### config.mk
export PLATFORM = ihp-sg13g2
export DESIGN_NAME = mux8_scan_serializer
export DESIGN_NICKNAME = d
export VERILOG_FILES = /design/src/rtl/mux_scan_pkg.sv /design/src/rtl/mux8_1.sv /design/src/rtl/mux8_scan_serializer.sv
export SDC_FILE = /design/constraint.sdc
export NUM_CORES = 1
export LEC_CHECK = 0
export BUFFER_PORTS_ARGS = -buffer_cell sg13g2_buf_2
export CORE_MARGIN = 20
export CORE_UTILIZATION = 52
export CTS_BUF_LIST = sg13g2_buf_4 sg13g2_buf_8
export CTS_CLUSTER_DIAMETER = 100
export DETAILED_ROUTE_END_ITERATION = 12
export PLACE_DENSITY = 0.76
export SYNTH_ARGS = -nofsm -noshare
export SYNTH_HDL_FRONTEND = slang
export SYNTH_SLANG_ARGS = --single-unit
export TNS_END_PERCENT = 20
### constraint.sdc
create_clock -name clk -period 0.9 [get_ports clk]
set_input_delay 0.135 -clock clk [delete_from_list [all_inputs] [get_ports clk]]
set_output_delay 0.135 -clock clk [all_outputs]
set_load 0.005 [all_outputs]
### src/rtl/mux_scan_pkg.sv
// Shared widths, state encoding and parity helper for the mux8_1 scan serializer.
package mux_scan_pkg;
   localparam int SEL_W  = 3;
   localparam int WORD_W = 8;
   localparam int DIV_W  = 8;

   localparam logic [SEL_W-1:0] SEL_LAST = '1;

   typedef enum logic [1:0] {
      ST_IDLE = 2'd0,
      ST_SEND = 2'd1,
      ST_PAR  = 2'd2,
      ST_DONE = 2'd3
   } state_e;

   function automatic logic even_parity(input logic [WORD_W-1:0] word);
      return ^word;
   endfunction
endpackage

### src/rtl/mux8_1.sv
// 8:1 selector; {a,b,c} = n routes d(n+1) to e, a is the select MSB.
module mux8_1 (
   input  logic d1,
   input  logic d2,
   input  logic d3,
   input  logic d4,
   input  logic d5,
   input  logic d6,
   input  logic d7,
   input  logic d8,
   input  logic a,
   input  logic b,
   input  logic c,
   output logic e
);
   always_comb begin
      e = 1'b0;
      case ({a, b, c})
         3'd0: e = d1;
         3'd1: e = d2;
         3'd2: e = d3;
         3'd3: e = d4;
         3'd4: e = d5;
         3'd5: e = d6;
         3'd6: e = d7;
         3'd7: e = d8;
         default: e = 1'b0;
      endcase
   end
endmodule

### src/rtl/mux8_scan_serializer.sv
// Parallel-to-serial front end driving mux8_1 select lines, LSB first, DIV cycles per bit.
// Optional even-parity ninth bit when MUX_SCAN_PARITY_EN is defined.
//
//   state   | meaning
//   --------+-------------------------------------------------------------
//   IDLE    | load_ready high, waiting for load_valid to capture din
//   SEND    | select counter steps 0..7, mux output on ser_out
//   PAR     | even-parity bit on ser_out for DIV cycles (parity builds only)
//   DONE    | one-cycle done pulse, then back to IDLE
module mux8_scan_serializer
   import mux_scan_pkg::*;
#(
   parameter int unsigned DIV = 1
) (
   input  logic              clk,
   input  logic              rst,
   input  logic [WORD_W-1:0] din,
   input  logic              load_valid,
   output logic              load_ready,
   output logic              a,
   output logic              b,
   output logic              c,
   output logic              ser_out,
   output logic              ser_valid,
   output logic              busy,
   output logic              done
);
   localparam logic [DIV_W-1:0] DIV_LAST = DIV_W'(DIV - 1);

   state_e             state_q, state_d;
   logic [SEL_W-1:0]   sel_q, sel_d;
   logic [DIV_W-1:0]   div_q, div_d;
   logic [WORD_W-1:0]  data_q, data_d;
   logic               div_wrap;
   logic               mux_e;

   assign div_wrap   = (div_q == DIV_LAST);
   assign load_ready = (state_q == ST_IDLE) && !rst;
   assign a          = sel_q[2];
   assign b          = sel_q[1];
   assign c          = sel_q[0];

   always_ff @(posedge clk) begin
      if (rst) begin
         state_q <= ST_IDLE;
         sel_q   <= '0;
         div_q   <= '0;
         data_q  <= '0;
      end else begin
         state_q <= state_d;
         sel_q   <= sel_d;
         div_q   <= div_d;
         data_q  <= data_d;
      end
   end

   always_comb begin
      state_d = state_q;
      sel_d   = sel_q;
      div_d   = div_q;
      data_d  = data_q;
      case (state_q)
         ST_IDLE: begin
            if (load_valid && load_ready) begin
               data_d  = din;
               sel_d   = '0;
               div_d   = '0;
               state_d = ST_SEND;
            end
         end
         ST_SEND: begin
            if (div_wrap) begin
               div_d = '0;
               // select holds at 7 after the last bit so it never wraps mid-frame
               if (sel_q == SEL_LAST) begin
`ifdef MUX_SCAN_PARITY_EN
                  state_d = ST_PAR;
`else
                  state_d = ST_DONE;
`endif
               end else begin
                  sel_d = sel_q + SEL_W'(1);
               end
            end else begin
               div_d = div_q + DIV_W'(1);
            end
         end
`ifdef MUX_SCAN_PARITY_EN
         ST_PAR: begin
            if (div_wrap) begin
               div_d   = '0;
               state_d = ST_DONE;
            end else begin
               div_d = div_q + DIV_W'(1);
            end
         end
`endif
         ST_DONE: state_d = ST_IDLE;
         default: state_d = ST_IDLE;
      endcase
   end

   mux8_1 u_mux (
      .d1 (data_q[0]),
      .d2 (data_q[1]),
      .d3 (data_q[2]),
      .d4 (data_q[3]),
      .d5 (data_q[4]),
      .d6 (data_q[5]),
      .d7 (data_q[6]),
      .d8 (data_q[7]),
      .a  (sel_q[2]),
      .b  (sel_q[1]),
      .c  (sel_q[0]),
      .e  (mux_e)
   );

   always_comb begin
      ser_out   = 1'b0;
      ser_valid = 1'b0;
      busy      = 1'b0;
      done      = 1'b0;
      case (state_q)
         ST_SEND: begin
            ser_out   = mux_e;
            ser_valid = 1'b1;
            busy      = 1'b1;
         end
`ifdef MUX_SCAN_PARITY_EN
         ST_PAR: begin
            ser_out   = even_parity(data_q);
            ser_valid = 1'b1;
            busy      = 1'b1;
         end
`endif
         ST_DONE: done = 1'b1;
         default: ;
      endcase
   end
endmodule

==> reports/summary.txt, run 1 <==
=================================================================================================
Status                                                                               finished, violations left
Violated checks                                                                      negative setup slack
Number of antenna violations at the first check in global routing                               0
Combined area of the multi-input logic cells                                              905 µm²
Tap cells                                                                                       0
Post-Synthesis Cells                                                                          122
Highest attainable clock frequency                                                       1040 MHz
Clock root buffer                                                                    sg13g2_buf_4
Number of vias in the routed layout                                                          1084
Critical path's slowest cell                                                         sg13g2_dfrbpq_2
Critical path peak fanout                                                                       3
Critical path class                                                                  flip-flop to primary output
Top layer in use                                                                           Metal5
Switching share of total power                                                              0.160
Number of top-level pins                                                                       19
Power share of the combinational group                                                      0.093
H-tree levels                                                                                   2
Data required time at the worst endpoint                                                  0.76 ns
Total of max-cap violations                                                                     0
Hold-fix buffers at CTS                                                                         0
Sinks on Clock Net                                                                             21
Top-area cell type share of the netlist area                                                0.498
Clock tree skew after final layout                                                     0.00365 ns
# DRC                                                                                           0
Number of distinct library cell variants in the gate-level netlist after synthesis             29
Pins over their slew limit                                                                      0
Metal2 Wirelength                                                                         2030 µm
Endpoint class of the critical path                                                  primary output
Clock buffer count from CTS                                                                     5
Number of max-fanout violations in the final report                                             0
Standard-cell rows                                                                             15
Final count of hold timing violations                                                           0
Sequence of cells on the critical path                                               mux4_1 -> nand2_1 -> a21oi_1 -> buf_2
Share of post-route cells with drive strength above 1                                       0.263
Remaining antenna violation count                                                               0
Die Area                                                                               0.0106 mm²
Total length of routed Metal4 wires                                                        170 µm
Area growth from synthesis to layout                                                        36.4%
Worst path setup slack after routing                                                   -0.0615 ns
Power share of the clock group                                                              0.224
Total standard cell area after synthesis                                              0.00206 mm²
Sw Pwr                                                                                   0.307 mW
Element type at the critical path start                                                 flip-flop
Port buffer count                                                                              18
Vertical extent of the die                                                                 103 µm
Area taken by flip-flops and latches                                                  0.00104 mm²
Clock tree from TritonCTS                                                                    done
Post-synthesis cell type with the largest combined area                              sg13g2_dfrbpq_1
# nets final                                                                                  208
Core region area                                                                      0.00354 mm²
Wire length per cell after detailed routing                                               19.8 µm
Setup repair after global routing missed its margin                                           yes
Antenna cells                                                                                   0
Wire length of the first global-routing pass                                              6180 µm
Clock-pin slew on the worst setup and hold paths                                          0.04 ns
Metal3 Wirelength                                                                         1730 µm
Total setup violations reported at the end of the flow                                          5
Instance area at placement                                                            0.00253 mm²
Minimum clock period after layout                                                        0.962 ns
Worst supply voltage drop on vdd                                                          11.3 mV
Width of the die                                                                           103 µm
Final worst path period share                                                                1.07
Type of the most critical hold path                                                  input port to flip-flop
Power per Cell Area                                                                    680 mW/mm²
Overflow after GRT                                                                              0
Maximum number of pins on one net before global-route repair                                    9
Later-pin clock latency in the skew report                                                0.19 ns
Gp weighted congestion                                                                      0.510
Maximum root-to-sink buffer count                                                               2
Internal power                                                                            1.61 mW
Critical Path Max Stage Delay                                                             0.23 ns
Number of violations reported at the end of detailed-routing iteration 0                       78
Detail-routed via count per cell                                                             5.47
Routed wire length                                                                        3930 µm
Post-detail-place hpwl                                                                    2880 µm
Synthesized area per cell                                                                16.9 µm²
Normalized max-slew margin                                                                  0.917
Power after layout                                                                        1.92 mW
Yosys reg bits                                                                                 21
Sequential cell fraction of total power                                                     0.683
Initial Utilization                                                                         0.584
Number of filler cells placed in the layout                                                   130
Overall track demand over capacity in global routing                                       0.0531
Detailed Routing Iterations Pass 1                                                              4
Crit path arrival time                                                                    0.83 ns
Synth Warn #                                                                                    1
Fin area                                                                              0.00282 mm²
Vias in the first global route                                                               1051
Leading cell types by total area after synthesis                                     sg13g2_dfrbpq_1 (50%), sg13g2_a22oi_1 (5.3%), sg13g2_inv_1 (3.7%)
Total leakage power                                                                       68.8 nW
Worst Tran Pin Value                                                                     0.207 ns
Sequential-to-total area share from yosys stat                                              0.498
=================================================================================================
-- per-stage QoR --
stage / util / setup slack [ns] / setup TNS (ns) / instances / hold WS (ns)
after floorplan: - / 0.00988 / 0 / 142 / 0.260
after global placement: 0.715 / -0.00630 / -0.00630 / 182 / 0.287
after detailed placement: 0.715 / -0.0477 / -0.151 / 182 / 0.295
after CTS: 0.755 / -0.0765 / -0.250 / 193 / 0.128
after global routing: 0.796 / -0.107 / -0.573 / 198 / 0.114
final: 0.796 / -0.0615 / -0.119 / 198 / 0.135
-- synthesized netlist by cell type --
master,count
sg13g2_mux2_1,4
sg13g2_dfrbpq_1,21
sg13g2_inv_1,14
sg13g2_nor4_2,2
sg13g2_or3_1,2
sg13g2_nor2_1,10
sg13g2_o21ai_1,4
sg13g2_buf_4,3
sg13g2_inv_2,1
sg13g2_mux4_1,2
sg13g2_a21o_1,4
sg13g2_nor3_2,1
sg13g2_and2_1,7
sg13g2_nand2b_2,1
sg13g2_a21oi_2,1
sg13g2_nand2b_1,1
sg13g2_and2_2,1
sg13g2_nand3_1,2
sg13g2_tiehi,1
sg13g2_or2_1,1
sg13g2_a21oi_1,6
sg13g2_buf_1,1
sg13g2_buf_2,2
sg13g2_nor4_1,3
sg13g2_nor2b_1,3
sg13g2_a22oi_1,10
sg13g2_nand4_1,3
sg13g2_nand2_1,7
sg13g2_nor3_1,4
-- worst max-delay path, delay by kind of cell (launching register included) --
family / cells / cell delay, ns
and+or+nand+nor: 1 / 0.04
DFF: 1 / 0.23
AOI/OAI and AO/OA: 1 / 0.06
buffers and inverters: 1 / 0.08
muxes: 1 / 0.23
-- layer usage --
layer / global-route usage / up-vias
Metal1: - / 566
Metal2: 0.132 / 481
Metal3: 0.0847 / 35
Metal4: 0.00227 / 2
Metal5: 0 / -
-- kinds of logic after synthesis --
family	count (synthesis)	synth area share
AND/OR/NAND/NOR	48	0.224
other	1	0.00352
multiplexers	6	0.0721
AO/OA/AOI/OAI	25	0.128
flip-flops	21	0.498
buffers and inverters	21	0.0738
-- worst paths after layout --
kind                                start        end  slack (ns)  cells after the start
worst max register to register   div_q[0]   sel_q[1]       -0.05                      5
worst max-delay path             sel_q[0]    ser_out       -0.06                      4
worst min register to register  data_q[2]  data_q[2]        0.31                      2
worst min-delay path               din[0]  data_q[0]        0.13                      3
-- state kept, by name, indices dropped and copies added, names as in the netlist --
signal and flops:
data_q 8, div_q 8, sel_q 3, state_q 2
-- power by group through the flow --
stage	combinational (mW)	clock (mW)	sequential [mW]
finish	0.177	0.430	1.31
global route	0.193	0.478	1.31
CTS	0.139	0.440	1.31
detailed placement	0.131	0	1.32
global placement	0.128	0	1.32
floorplan	0.0880	0	1.31
-- timing repair --
item,CTS,global route
gates cloned,0,0
gates resized for setup,9,16
pin swaps,4,8
setup buffers,3,5
endpoints found under the setup margin,20,23
-- cells in the final DEF (no fill, tap or decap), types with 3 or more instances in the layout --
cell	n
sg13g2_buf_1	25
sg13g2_nor2_1	9
sg13g2_o21ai_1	4
sg13g2_and2_1	6
sg13g2_nor3_2	3
sg13g2_tiehi	21
sg13g2_buf_2	20
sg13g2_a22oi_1	10
sg13g2_mux2_1	4
sg13g2_nand2_1	7
sg13g2_inv_1	17
sg13g2_dfrbpq_2	5
sg13g2_dfrbpq_1	16
sg13g2_a21oi_1	5
sg13g2_nor4_1	3
sg13g2_buf_8	6
sg13g2_buf_4	8
sg13g2_nand4_1	3
sg13g2_a21o_1	4
-- layout make-up --
type | count | area share
repair buffers | 54 | 0.195
clock buffers | 5 | 0.0258
flip-flops and latches | 21 | 0.369
inverters | 15 | 0.0296
tie cells | 21 | 0.0541
clock inverters | 3 | 0.00580
multi-input cells | 79 | 0.322
Power figures use the tool's default switching activity.
==> run 2: changes to the inputs <==
- ABC_AREA: unset -> 1
- PLACE_DENSITY: 0.76 -> 0.77
==> run 2 against run 1 <==
Net effect:
- the flow still finishes with violations (negative setup slack)
- via count up 4.8%
- critical endpoint unchanged
- combinational power about the same
- count of clock-buffer cells in the layout unchanged
- die area down 0.54%
- design area up 0.64%
- critical path type unchanged
- clock skew up 0.0030 ns
- highest routed layer is now Metal4
- routed wire length up 5.3%
- global-route usage up 0.066 points
- register-to-register slack about the same
- clock power about the same
==> reports/summary.txt, run 2 <==
=================================================================================================
Remaining antenna violation count                                                               0   unchanged
Maximum number of pins on one net before global-route repair                                    9   unchanged
Number of filler cells placed in the layout                                                   147   +13%
Instance area at placement                                                            0.00242 mm²   -4.4%
Setup repair after global routing missed its margin                                           yes
Number of top-level pins                                                                       19   unchanged
Metal2 Wirelength                                                                         2340 µm   +15%
# DRC                                                                                           0   unchanged
Antenna cells                                                                                   0   unchanged
Overall track demand over capacity in global routing                                       0.0538   +0.000663
Worst path setup slack after routing                                                   -0.0734 ns   -0.0118 ns
Endpoint class of the critical path                                                  primary output
Detailed Routing Iterations Pass 1                                                              4   unchanged
Sequential-to-total area share from yosys stat                                              0.503   +0.00434
# nets final                                                                                  231   +11%
Data required time at the worst endpoint                                                  0.76 ns   about the same
Leading cell types by total area after synthesis                                     sg13g2_dfrbpq_1 (50%), sg13g2_nand2_1 (10%), sg13g2_nor2_1 (6.0%)
Synthesized area per cell                                                                14.4 µm²   -15%
Primary flip-flop cell chosen by synthesis mapping                                   sg13g2_dfrbpq_1
Yosys reg bits                                                                                 21   unchanged
Hold-fix buffers at CTS                                                                         0   unchanged
Area growth from synthesis to layout                                                        38.5%
Total leakage power                                                                       61.5 nW   -11%
Total length of routed Metal4 wires                                                         82 µm   -52%
Initial Utilization                                                                         0.578   -0.00513
Pins over their slew limit                                                                      0   unchanged
Hold Worst Slack                                                                        0.0996 ns   -0.0354 ns
Most frequent standard cell in the layout excluding fill and tap cells               sg13g2_buf_1
Clock root buffer                                                                    sg13g2_buf_4
Width of the die                                                                           103 µm   -0.27%
Worst Tran Pin Value                                                                     0.143 ns   -0.0639 ns
Number of violations reported at the end of detailed-routing iteration 0                       55   -29%
Wire length per cell after detailed routing                                               18.7 µm   -5.7%
Port buffer count                                                                              18   unchanged
Die Area                                                                               0.0106 mm²   -0.54%
Final worst path period share                                                                1.08   +0.0132
Tap cells                                                                                       0   unchanged
Largest registers ranked by flip-flop count                                          data_q x8, div_q x8, sel_q x3
Clock tree from TritonCTS                                                                    done
Normalized max-slew margin                                                                  0.943   +0.0255
Worst setup slack for register-to-register paths                                         -0.04 ns   about the same
Crit path arrival time                                                                    0.84 ns   about the same
Post-detail-place hpwl                                                                    2820 µm   -2.3%
Number of distinct library cell variants in the gate-level netlist after synthesis             23   -21%
Later-pin clock latency in the skew report                                                0.20 ns   about the same
Wire length of the first global-routing pass                                              6180 µm   unchanged
Number of vias in the routed layout                                                          1136   +4.8%
Routed wire length                                                                        4140 µm   +5.3%
Final core utilization                                                                      0.801   +0.00513
Clock buffer count from CTS                                                                     5   unchanged
Violated checks                                                                      negative setup slack
Final count of hold timing violations                                                           0   unchanged
Post-Synthesis Cells                                                                          142   +16%
Total standard cell area after synthesis                                              0.00205 mm²   -0.88%
Power per Cell Area                                                                    680 mW/mm²   about the same
Synth Warn #                                                                                    1   unchanged
Number of antenna violations at the first check in global routing                               0   unchanged
Total of max-cap violations                                                                     0   unchanged
Post-synthesis cell type with the largest combined area                              sg13g2_dfrbpq_1
Status                                                                               finished, violations left
Top-area cell type share of the netlist area                                                0.503   +0.00434
Total setup violations reported at the end of the flow                                          8   +3
Maximum root-to-sink buffer count                                                               2   unchanged
Metal3 Wirelength                                                                         1720 µm   -0.75%
Sinks on Clock Net                                                                             21   unchanged
Overflow after GRT                                                                              0   unchanged
Vertical extent of the die                                                                 103 µm   -0.27%
Vias in the first global route                                                               1033   -1.7%
Minimum clock period after layout                                                        0.973 ns   +0.0118 ns
Top library cells by usage in the layout, fill and taps aside                        sg13g2_buf_1 (26), sg13g2_buf_2 (25), sg13g2_nand2_1 (22)
Synth top cells by count                                                             sg13g2_nand2_1 (29), sg13g2_dfrbpq_1 (21), sg13g2_inv_1 (20)
Element type at the critical path start                                                 flip-flop
Fin area                                                                              0.00283 mm²   +0.64%
Critical path class                                                                  flip-flop to primary output
H-tree levels                                                                                   2   unchanged
Critical path peak fanout                                                                       4   +1
Clock tree skew after final layout                                                     0.00664 ns   +0.00300 ns
Standard-cell rows                                                                             15   unchanged
Worst supply voltage drop on vdd                                                          5.87 mV   -48%
Detail-routed via count per cell                                                             5.14   -6.1%
Core region area                                                                      0.00354 mm²   unchanged
Share of post-route cells with drive strength above 1                                       0.344   +0.0813
Most repeated cell in the gate-level netlist after synthesis                         sg13g2_nand2_1
Type of the most critical hold path                                                  input port to flip-flop
Number of max-fanout violations in the final report                                             0   unchanged
Clock-pin slew on the worst setup and hold paths                                          0.04 ns   about the same
Highest attainable clock frequency                                                       1030 MHz   -1.2%
Gp weighted congestion                                                                      0.491   -3.7%
=================================================================================================
## run 2: changes by cell type after synthesis, moves of 4 or more
cell | before | now
sg13g2_inv_1 | 14 | 20
sg13g2_and2_1 | 7 | 2
sg13g2_nor2_1 | 10 | 17
sg13g2_a21o_1 | 4 | 0
sg13g2_a22oi_1 | 10 | 1
sg13g2_mux2_1 | 4 | 0
sg13g2_nand3_1 | 2 | 7
sg13g2_o21ai_1 | 4 | 10
sg13g2_nand2_1 | 7 | 29
## run 2: per-stage QoR
stage	total power [mW]	std cells	TNS, ns	worst slack (ns)
3_3_place_gp	1.46	195	-0.0386	-0.0352
4_1_cts	1.91	212	-0.186	-0.0615
3_5_place_dp	1.46	195	-0.113	-0.0425
5_1_grt	1.99	221	-1.26	-0.126
6_report	1.93	221	-0.244	-0.0734
2_1_floorplan	1.41	162	0	0.00475
## run 2: layer usage
layer | track usage | vias to the layer above | share of wire
Metal4 | 0 | 0 | 0.020
Metal5 | 0 | - | 0
Metal2 | 0.140 | 511 | 0.57
Metal3 | 0.0824 | 27 | 0.41
Metal1 | - | 598 | -
## run 2: cells by family (layout without fill, tap and decap cells)
logic type / after synthesis / in the layout / share of synthesized area
buffers and inverters: 24 / 83 / 0.0913
AO/OA/AOI/OAI: 18 / 18 / 0.0807
AND/OR/NAND/NOR: 78 / 78 / 0.322
other: 1 / 21 / 0.00355
flip-flops: 21 / 21 / 0.503
## run 2: worst paths after layout
path                  start        end  cells after the start
hold / removal       din[3]  data_q[3]                      3
setup / recovery   sel_q[0]    ser_out                      6
setup reg to reg   div_q[4]   sel_q[1]                      8
hold reg to reg   data_q[6]  data_q[6]                      2
## run 2: what timing repair did
item / 4_1_cts / 5_1_grt
endpoints found under the hold margin: 0 / 0
endpoints found under the setup margin: 10 / 21
pin swaps: 3 / 15
setup buffers: 9 / 10
resized for setup: 22 / 27
## run 2: critical path, stage by stage (launching register included)
cell and delay, ns:
sg13g2_dfrbpq_2 0.21, sg13g2_inv_2 0.05, sg13g2_nor2_2 0.04, sg13g2_a21oi_1 0.07, sg13g2_nand4_1 0.10, sg13g2_and3_1 0.11, sg13g2_buf_2 0.07
## run 2: cell type report
cell class,count,area (µm²),area share
clock buffer,5,72.6,0.0256
clock inverter,3,16.3,0.00576
inverter,20,122,0.0429
multi-input combinational,96,927,0.327
sequential,21,1040,0.368
tie,21,152,0.0538
timing repair buffer,55,501,0.177
## run 2: power breakdown
group | switching (mW) | internal, mW | total [mW]
combinational | 0.0952 | 0.0844 | 0.180
clock | 0.215 | 0.215 | 0.430
sequential | 0.0153 | 1.30 | 1.32
total | 0.326 | 1.60 | 1.93
==> run 3: changes to the inputs <==
- GPL_ROUTABILITY_DRIVEN: unset -> 0
- SETUP_SLACK_MARGIN: unset -> 0.4
==> run 3 against run 2 <==
Net effect:
- the flow still finishes with violations (negative setup slack)
- design area grew 0.13%
- global-route usage grew 0.22 points
- via count shrank 4.7%
- highest routed layer unchanged
==> reports/summary.txt, run 3 (synthesized netlist as in run 2, its figures left out) <==
=======================================================================================
Port buffer count                                                                    18   unchanged
Clock-pin slew on the worst setup and hold paths                                0.04 ns   about the same
Top library cells by usage in the layout, fill and taps aside              sg13g2_nand2_1 (24), sg13g2_buf_1 (23), sg13g2_buf_2 (22)
# DRC                                                                                 0   unchanged
Vias in the first global route                                                     1109   +7.4%
Number of antenna violations at the first check in global routing                     0   unchanged
Number of top-level pins                                                             19   unchanged
Overall track demand over capacity in global routing                             0.0559   +0.00216
Family of cells with the greatest summed delay on the critical path        simple AND/OR/NAND/NOR gates
Number of violations reported at the end of detailed-routing iteration 0             30   -45%
Critical Path Max Stage Delay                                                   0.22 ns   about the same
Crit path arrival time                                                          0.86 ns   +0.02 ns
Number of vias in the routed layout                                                1083   -4.7%
Type of the most critical hold path                                        input port to flip-flop
Metal2 Track Usage GR                                                             0.144   +0.00320
Number of max-fanout violations in the final report                                   0   unchanged
Critical path's slowest cell                                               sg13g2_dfrbpq_2
Clock tree from TritonCTS                                                          done
Area taken by flip-flops and latches                                        0.00104 mm²   unchanged
Pins over their slew limit                                                            0   unchanged
Setup repair after global routing missed its margin                                 yes
Area growth from synthesis to layout                                              38.7%
Worst path setup slack after routing                                         -0.0996 ns   -0.0262 ns
Highest attainable clock frequency                                             1000 MHz   -2.6%
Hold-fix buffers at CTS                                                               0   unchanged
Total setup violations reported at the end of the flow                                5   -3
Share of post-route cells with drive strength above 1                             0.361   +0.0172
Clock tree skew after final layout                                           0.00502 ns   -0.00162 ns
Antenna cells                                                                         0   unchanged
Hold Worst Slack                                                               0.104 ns   +0.00442 ns
Clock root buffer                                                          sg13g2_buf_4
Remaining antenna violation count                                                     0   unchanged
Critical path peak fanout                                                             6   +2
Final worst path period share                                                      1.11   +0.0291
Core region area                                                            0.00354 mm²   unchanged
Total leakage power                                                             65.1 nW   +5.8%
Detail-routed via count per cell                                                   5.01   -2.5%
Normalized max-slew margin                                                        0.921   -0.0218
Total of max-cap violations                                                           0   unchanged
Overflow after GRT                                                                    0   unchanged
H-tree levels                                                                         2   unchanged
Maximum root-to-sink buffer count                                                     2   unchanged
Number of filler cells placed in the layout                                         135   -8.2%
Endpoint class of the critical path                                        primary output
Worst Tran Pin Value                                                           0.198 ns   +0.0546 ns
Later-pin clock latency in the skew report                                      0.19 ns   about the same
Routed wire length                                                              3870 µm   -6.5%
Die Area                                                                     0.0106 mm²   unchanged
Data required time at the worst endpoint                                        0.76 ns   about the same
Post-detail-place hpwl                                                          2760 µm   -2.1%
Minimum clock period after layout                                               1.00 ns   +0.0262 ns
Final count of hold timing violations                                                 0   unchanged
Wire length of the first global-routing pass                                    6480 µm   +4.9%
Detailed Routing Iterations Pass 1                                                    4   unchanged
Highest-utilization routing layer at the global route stage                      Metal2
Maximum number of pins on one net before global-route repair                          9   unchanged
Most frequent standard cell in the layout excluding fill and tap cells     sg13g2_nand2_1
Metal4 track utilization from global routing                                          0   unchanged
Buffers and inverters on the worst path                                               1   -1
Sinks on Clock Net                                                                   21   unchanged
Sequence of cells on the critical path                                     nor2_2 -> a22oi_1 -> nand3_1 -> and3_1 -> buf_2
Violated checks                                                            negative setup slack
Power after layout                                                              1.93 mW   about the same
Critical path class                                                        flip-flop to primary output
Vertical extent of the die                                                       103 µm   unchanged
Combined area of the multi-input logic cells                                    940 µm²   +1.4%
Finished Layout Cells                                                               216   -2.3%
Clock buffer count from CTS                                                           5   unchanged
GR Util Metal3                                                                   0.0875   +0.00511
Element type at the critical path start                                       flip-flop
Wire length per cell after detailed routing                                     17.9 µm   -4.3%
Standard-cell rows                                                                   15   unchanged
Post-Place Cells                                                                    195   unchanged
Power per Cell Area                                                          679 mW/mm²   about the same
Status                                                                     finished, violations left
Tap cells                                                                             0   unchanged
Initial Utilization                                                               0.578   unchanged
Width of the die                                                                 103 µm   unchanged
Worst supply voltage drop on vdd                                                6.63 mV   +13%
# nets final                                                                        226   -2.2%
Largest registers ranked by flip-flop count                                data_q x8, div_q x8, sel_q x3
Place WS                                                                     -0.0640 ns   -0.0215 ns
=======================================================================================
run 3: final timing paths:
| kind | from | end | slack (ns) | cells after the start |
|---|---|---|---|---|
| setup / recovery | sel_q[1] | ser_out | -0.1 | 5 |
| hold / removal | din[7] | data_q[7] | 0.10 | 3 |
| setup reg to reg | sel_q[1] | sel_q[2] | -0.06 | 8 |
| hold reg to reg | data_q[5] | data_q[5] | 0.30 | 2 |
run 3: timing repair:
item                                    4_1_cts  5_1_grt
pin swaps                                    12       14
resized for setup                            44       12
endpoints found under the setup margin       29       29
setup buffers                                10        3
endpoints found under the hold margin         0        0
run 3: worst reg2reg max path, stage by stage, from the launching register on:
cell and delay [ns]:
sg13g2_dfrbpq_2 0.22, sg13g2_nand2_2 0.06, sg13g2_buf_1 0.08, sg13g2_buf_2 0.08
sg13g2_nor3_2 0.04, sg13g2_nor2_2 0.10, sg13g2_buf_1 0.09, sg13g2_nand3_1 0.09
sg13g2_a21oi_1 0.08
run 3: stage by stage:
step / cell area [µm²] / util / TNS (ns)
global placement: 2430 / 0.686 / -0.0682
floorplan: 2200 / - / 0
global route: 2840 / 0.802 / -0.813
detailed placement: 2430 / 0.686 / -0.274
finish: 2840 / 0.802 / -0.268
CTS: 2770 / 0.783 / -0.114
run 3: per-layer routing:
| metal | wire length [µm] | part of all wire | up-vias |
|---|---|---|---|
| Metal5 | 0 | 0 | - |
| Metal4 | 93 | 0.024 | 0 |
| Metal3 | 1610 | 0.42 | 28 |
| Metal2 | 2170 | 0.56 | 467 |
| Metal1 | - | - | 588 |
run 3: final cells by class:
cell class | instances | share of cell area
inverter | 20 | 0.0454
multi-input combinational | 96 | 0.331
clock buffer | 5 | 0.0256
tie | 21 | 0.0537
timing repair buffer | 50 | 0.171
sequential | 21 | 0.368
clock inverter | 3 | 0.00575
run 3: report_power, final:
part           total, mW  internal, mW  switching [mW]
combinational      0.180        0.0884          0.0915
sequential          1.32          1.30          0.0171
clock              0.429         0.215           0.214
